### src/rtl/fetch_next_pc_predictor.sv
`default_nettype none
// ============================================================================
// fetch_next_pc_predictor : fetch PC, direct-mapped BTB and execute redirect
// Revision: 1.0
// ============================================================================
module fetch_next_pc_predictor #(
  parameter logic [31:0] RESET_PC    = 32'h0000_0060,
  parameter int          BTB_ENTRIES = 32
) (
  input  logic        clk,
  input  logic        rst_n,
  input  logic        mem_stall,
  output logic [31:0] pc_out,
  input  logic        bht_taken,
  output logic        pred_taken,
  input  logic        br_info_avail,
  input  logic        ex_taken,
  input  logic        ex_uncond,
  input  logic [31:0] ex_target,
  output logic        flush,
  output logic [31:0] br_count,
  output logic [31:0] mispred_count
);

  localparam int c_IDX_W = $clog2(BTB_ENTRIES);
  localparam int c_TAG_W = 30 - c_IDX_W;

  logic [31:0]            r_pc;

  logic [BTB_ENTRIES-1:0] r_btb_valid;
  logic [BTB_ENTRIES-1:0] r_btb_uncond;
  logic [c_TAG_W-1:0]     r_btb_tag    [BTB_ENTRIES];
  logic [31:0]            r_btb_target [BTB_ENTRIES];

  logic                   r_dec_valid;
  logic [31:0]            r_dec_pc;
  logic                   r_dec_pred_taken;
  logic [31:0]            r_dec_pred_target;
  logic                   r_ex_valid;
  logic [31:0]            r_ex_pc;
  logic                   r_ex_pred_taken;
  logic [31:0]            r_ex_pred_target;

  logic [31:0]            r_br_count;
  logic [31:0]            r_mispred_count;

  logic [c_IDX_W-1:0]     w_idx;
  logic [c_TAG_W-1:0]     w_tag;
  logic [c_IDX_W-1:0]     w_ex_idx;
  logic [c_TAG_W-1:0]     w_ex_tag;
  logic                   w_hit;
  logic                   w_pred_taken;
  logic [31:0]            w_pred_next;
  logic                   w_res;
  logic                   w_redirect;
  logic [31:0]            w_actual_next;
  logic                   w_btb_wr;

  // Fetch-side lookup: purely combinational from the current PC.
  assign w_idx        = r_pc[c_IDX_W+1:2];
  assign w_tag        = r_pc[31:c_IDX_W+2];
  assign w_hit        = r_btb_valid[w_idx] && (r_btb_tag[w_idx] == w_tag);
  assign w_pred_taken = w_hit && (r_btb_uncond[w_idx] || bht_taken);
  assign w_pred_next  = w_pred_taken ? r_btb_target[w_idx] : r_pc + 32'd4;

  // Execute-side resolution against the prediction carried down the pipe.
  assign w_ex_idx      = r_ex_pc[c_IDX_W+1:2];
  assign w_ex_tag      = r_ex_pc[31:c_IDX_W+2];
  assign w_res         = br_info_avail && r_ex_valid && !mem_stall;
  assign w_actual_next = ex_taken ? ex_target : r_ex_pc + 32'd4;
  assign w_redirect    = w_res && ((ex_taken != r_ex_pred_taken) ||
                                   (ex_taken && (ex_target != r_ex_pred_target)));
  assign w_btb_wr      = w_res && ex_taken;

  assign pc_out        = r_pc;
  assign pred_taken    = w_pred_taken;
  assign flush         = w_redirect;
  assign br_count      = r_br_count;
  assign mispred_count = r_mispred_count;

  always_ff @(posedge clk or negedge rst_n) begin
    if (!rst_n) begin
      r_pc <= RESET_PC;
    end else if (!mem_stall) begin
      r_pc <= w_redirect ? w_actual_next : w_pred_next;
    end
  end

  always_ff @(posedge clk or negedge rst_n) begin
    if (!rst_n) begin
      r_dec_valid       <= 1'b0;
      r_dec_pc          <= '0;
      r_dec_pred_taken  <= 1'b0;
      r_dec_pred_target <= '0;
      r_ex_valid        <= 1'b0;
      r_ex_pc           <= '0;
      r_ex_pred_taken   <= 1'b0;
      r_ex_pred_target  <= '0;
    end else if (!mem_stall) begin
      if (w_redirect) begin
        r_dec_valid <= 1'b0;
        r_ex_valid  <= 1'b0;
      end else begin
        r_dec_valid       <= 1'b1;
        r_dec_pc          <= r_pc;
        r_dec_pred_taken  <= w_pred_taken;
        r_dec_pred_target <= w_pred_next;
        r_ex_valid        <= r_dec_valid;
        r_ex_pc           <= r_dec_pc;
        r_ex_pred_taken   <= r_dec_pred_taken;
        r_ex_pred_target  <= r_dec_pred_target;
      end
    end
  end

  always_ff @(posedge clk or negedge rst_n) begin
    if (!rst_n) begin
      r_br_count      <= '0;
      r_mispred_count <= '0;
    end else begin
      if (w_res) begin
        r_br_count <= r_br_count + 32'd1;
      end
      if (w_redirect) begin
        r_mispred_count <= r_mispred_count + 32'd1;
      end
    end
  end

  // Only the valid/uncond bits need clearing; tag and target are qualified by valid.
  always_ff @(posedge clk or negedge rst_n) begin
    if (!rst_n) begin
      r_btb_valid  <= '0;
      r_btb_uncond <= '0;
    end else if (w_btb_wr) begin
      r_btb_valid[w_ex_idx]  <= 1'b1;
      r_btb_uncond[w_ex_idx] <= ex_uncond;
    end
  end

  always_ff @(posedge clk) begin
    if (w_btb_wr) begin
      r_btb_tag[w_ex_idx]    <= w_ex_tag;
      r_btb_target[w_ex_idx] <= ex_target;
    end
  end

endmodule
`default_nettype wire

### config.mk
export PLATFORM = asap7
export DESIGN_NAME = fetch_next_pc_predictor
export DESIGN_NICKNAME = d
export VERILOG_FILES = /design/src/rtl/fetch_next_pc_predictor.sv
export SDC_FILE = /design/constraint.sdc
export NUM_CORES = 2
export LEC_CHECK = 0
export ABC_AREA = 1
export BUFFER_PORTS_ARGS = -buffer_cell BUFx2_ASAP7_75t_R
export CAP_MARGIN = 20
export CORE_ASPECT_RATIO = 1.75
export CORE_MARGIN = 1.5
export CORE_UTILIZATION = 52
export CORNER = BC
export DETAILED_ROUTE_END_ITERATION = 10
export GPL_TIMING_DRIVEN = 1
export PLACE_DENSITY = 0.7
export REMOVE_ABC_BUFFERS = 1
export SYNTH_ARGS = -nofsm -noshare
export SYNTH_HDL_FRONTEND = slang
export SYNTH_SLANG_ARGS = --single-unit
### constraint.sdc
# times in ps, capacitances in fF
create_clock -name clk -period 450 [get_ports clk]
set_input_delay 90 -clock clk [delete_from_list [all_inputs] [get_ports clk]]
set_output_delay 90 -clock clk [all_outputs]
set_load 3 [all_outputs]
==> out/results.env <==
YOSYSWARNINGCOUNT=1
POWER_LEAKAGE_uW=0.9585
CRITICAL-PATH-SLOWEST-CELL='DFFASRHQNx1_ASAP7_75t_R'
ROUTED_VIA_DENSITY=8.577
M2_LENGTH_MM=13.29
DRT-WIRELENGTH-PER-CELL_MICRONS=3.439
AREA.SEQUENTIAL_SQ_UM=642.6
GRT_PASS1_VIAS=93070
NNETSFINAL=11730
HOLD-WORST-SLACK_PS=25.52
SYNTH_SEQUENTIAL_AREA_RATIO_PCT=42.72
GR-TOTAL-OVERFLOW=0
INITIAL_UTILIZATION_PCT=52.17
ITERATION_COUNT_OF_THE_INITIAL_DETAILED_ROUTING_PASS=4
CTS_MAX_PATH_BUFFERS=3
DIE-WIDTH_MICRONS=43.66
CRIT_END='pred_taken'
MEAN_AREA_PER_SYNTHESIZED_CELL_SQ_UM=0.1305
PLACE.DETAILED.HPWL_MM=28.69
FP.DIEH_MICRONS=74.15
FIN_WS_PS=-103.9
FINALSETUPTNS_PS=-335.9
FINALWORSTPATHREQUIREDPERIOD_PS=553.9
NETLIST.AREA_LEADER.SHARE_PCT=35.36
POWER.IR.VDD_WORST_mV=7.570
GRT_START_MAX_NET_PINS=73
TOTAL_POWER_uW=28450
FIN_CRIT_SHARE_PCT=123.1
FMAX_GHz=1.805
DIE-AREA_SQ_UM=3237
TIMING_HOLD_VIOLATIONS_FINAL=0
SYNTHTOPCELLSBYAREA='DFFHQNx1_ASAP7_75t_R, NOR2x1_ASAP7_75t_R, AO21x1_ASAP7_75t_R'
SYNTH_CELL_TYPE_COUNT=48
FLOORPLAN.CORE_AREA_SQ_UM=2884
CRIT_PATH_START_KIND='flip-flop'
CLOCK_TREE.HTREE_LEVEL_COUNT=3
FINAL.SETUP_SKEW_PS=21.60
CLOCK_LATENCY_ON_THE_WORST_SKEW_PAIR_PS=109
MAPPEDNETLISTAREA_SQ_UM=1504
POST-ROUTE-DRC-COUNT=0
MULTI_INPUT_COMB_AREA_SQ_UM=755.8
CRIT_PATH_START='pc_out[3]$_DFFE_PN0N_'
CRIT_PATH_END_KIND='primary output'
REPORT.FINAL.SLEW_VIOL_COUNT=0
POSTSYNTH.TOPFLOPCELL='DFFHQNx1_ASAP7_75t_R'
REGTOREGSTARTPOINT='pc_out[3]$_DFFE_PN0N_'
CLK_PIN_SLEW_PS=18
DETAILROUTE.WIRELENGTH.M4_MM=4.761
DRIVE_ABOVE_1_SHARE_PCT=14.39
CRIT_CHAIN='BUFx6f > BUFx6f > BUFx6f > BUFx12f > OAI21x1 > AOI21x1 > OAI21x1 > INVx1 > OAI21x1 > AOI21x1 > OAI21x1 > NOR2x1 > NAND2x1 > NOR2x2 > NAND2x2 > INVx3 > BUFx6f'
GRT_FIRST_PASS_WIRELENGTH_MM=60.39
CTS_TREE='done'
SETUP-VIOLATIONS-FINAL=25
CP_DATA_ARRIVAL_TIME_PS=464
NUM-FILL-CELLS=14030
PORT-BUFFER-COUNT=136
SYNTH_REGISTER_BITS=2116
TOTAL_CLOCK_BUFFERS_CREATED_BY_CTS=97
WORST_R2R_ENDPOINT='pc_out[21]$_DFFE_PN0N_'
WORST-PATH-MAX-FANOUT=13
NUM_ROWS=263
GRT_SETUP_UNREPAIRED='true'
FINALWIRELENGTH_MM=42.76
TIMING.MAX_SLEW.REL_SLACK_PCT=22.74
MAX-CAP-VIOLATIONS=0
DR_TOTAL_VIAS=106600
CLKSINKCOUNT=2116
WORSTMARGINPINSLEW_PS=247.2
YOSYSTOPAREACELL='DFFHQNx1_ASAP7_75t_R'
TIMING.REG2REG.SETUP_SLACK_PS=-23
BOUNDARYPINS=137
OUTCOME='complete, but fails checks'
FINALWEIGHTEDCONGESTION=0.6234
N_ANTENNA_CELL=0
CRITICALPATHCATEGORY='reg2out'
ANTENNA_VIOLATION_NET_COUNT_AFTER_DETAILED_ROUTING=0
WORST-ENDPOINT-REQUIRED_PS=360
LAYOUT_AREA_OVERHEAD_PCT=6.310
ASYNC_FLOP_SHARE_PCT=13.80
GRT_UTIL_ALL_LAYERS_PCT=15.26
DRTITER0DRC=2240
POWER_DENSITY_nW_PER_UM2=17790
M3ROUTEDLENGTH_MM=23.00
SYNTH_CELLS=11530
REG2REG_DEPTH=19
VIOLATIONS_IN_THE_FINAL_REPORTS='setup timing'
HP-CLASS='in2async'
CRIT_PATH_MAX_INCR_DELAY_PS=49
CTS_ROOT_BUF='BUFx16f_ASAP7_75t_R'
[through the flow]
step / setup WS, ps / utilization (%) / area (sq um) / instances
3_3_place_gp: -22.43 / 53.17 / 1533 / 12200
4_1_cts: -110.3 / 55.42 / 1598 / 12430
2_1_floorplan: -4297 / - / 1436 / 10800
5_1_grt: -111.2 / 55.46 / 1599 / 12430
6_report: -103.9 / 55.46 / 1599 / 12430
3_5_place_dp: -25.06 / 53.17 / 1533 / 12200
[cells in the final DEF (no fill, tap or decap), types with 65 or more instances in the layout]
master | synthesis | routed
NOR2x1_ASAP7_75t_R | 2642 | 2623
AO21x1_ASAP7_75t_R | 2514 | 2514
DFFHQNx1_ASAP7_75t_R | 1824 | 1824
INVx1_ASAP7_75t_R | 618 | 615
OAI21x1_ASAP7_75t_R | 600 | 600
AOI21x1_ASAP7_75t_R | 505 | 505
BUFx3_ASAP7_75t_R | 89 | 424
OA21x2_ASAP7_75t_R | 326 | 326
NAND2x1_ASAP7_75t_R | 307 | 305
DFFASRHQNx1_ASAP7_75t_R | 292 | 292
TIEHIx1_ASAP7_75t_R | 1 | 292
BUFx6f_ASAP7_75t_R | 31 | 192
BUFx2_ASAP7_75t_R | 855 | 153
AND3x1_ASAP7_75t_R | 152 | 151
XOR2x2_ASAP7_75t_R | 114 | 114
BUFx24_ASAP7_75t_R | 0 | 107
AND2x2_ASAP7_75t_R | 109 | 89
OR4x1_ASAP7_75t_R | 67 | 67
AO221x1_ASAP7_75t_R | 65 | 65
[worst min-delay path by stage]
stage          cells after the start  slack (ps)                           end
5_1_grt                            3          16      br_count[14]$_DFFE_PN0P_
2_1_floorplan                      1          36   r_btb_valid[13]$_DFFE_PN0P_
3_3_place_gp                       1          38   r_btb_valid[13]$_DFFE_PN0P_
6_report                           3          26      br_count[10]$_DFFE_PN0P_
3_5_place_dp                       1          37   r_btb_valid[16]$_DFFE_PN0P_
4_1_cts                            3           2  r_btb_uncond[11]$_DFFE_PN0P_
[worst max-delay path: cells and delay by family (launching register included)]
kind            cells  cell delay [ps]
flops               1               49
simple gates        4               65
buf+inv             7              121
compound gates      6               83
[routing by layer]
metal	part of all wire, %	vias to the layer above	GRT usage [%]
M3	54	7599	35.07
M6	0.091	4	0.003817
M4	11	684	2.627
M2	31	60240	31.94
M7	0.021	-	0.03033
M5	3.9	15	3.756
M1	-	38090	-
[cell usage after synthesis, drive strengths merged (2+ instances only)]
cell,instances
AND2,109
AND3,153
AND4,14
AND5,13
AO21,2514
AO22,4
AO221,65
AO31,6
AOI21,505
AOI211,44
AOI22,53
AOI221,30
BUF,1024
DFFASRHQN,292
DFFHQN,1824
INV,624
NAND2,311
NAND3,24
NOR2,2647
NOR3,25
OA21,326
OA211,31
OA22,9
OA221,23
OAI21,600
OAI22,22
OR2,46
OR3,6
OR4,67
OR5,2
XOR2,115
[layout make-up]
cell class                 instances  share of cell area, %
tap                              658                  1.200
tie                              292                 0.7987
timing repair buffer             792                  5.228
clock inverter                    38                 0.3246
timing repair inverter             2                0.01459
sequential                      2116                  40.18
inverter                         624                  1.761
clock buffer                     145                  3.228
multi-input combinational       7765                  47.26
[kinds of logic (layout without fill, tap and decap cells)]
group           Yosys count  after routing  synth area share (%)
compound gates         4233           4233                 28.50
simple gates           3417           3417                 20.34
flops                  2116           2116                 42.72
buf+inv                1648           1601                 7.217
xor+xnor                115            115                 1.227
other cells               1            292              0.002908
[power by group]
group | internal (uW) | switching (uW)
logic | 5180 | 6290
registers | 9600 | 1250
clock network | 3510 | 2630
total | 18300 | 10200
[timing repair]
action,in CTS,in global routing
gates resized for setup,65,10
hold buffers,7,0
pin swaps,36,12
endpoints found under the hold margin,75,0
endpoints found under the setup margin,44,32
setup buffers,32,3
gates cloned,9,1
[state kept, by name, summed over array words and instances, names as in the netlist]
name and flops:
br_count 32, mispred_count 32, pc_out 32, r_btb_tag 800, r_btb_target 1024, r_btb_uncond 32
r_btb_valid 32, r_dec_pc 32, r_dec_pred_taken 1, r_dec_pred_target 32, r_dec_valid 1, r_ex_pc 32
r_ex_pred_taken 1, r_ex_pred_target 32, r_ex_valid 1
No activity file was read; power rests on OpenSTA's default activity.
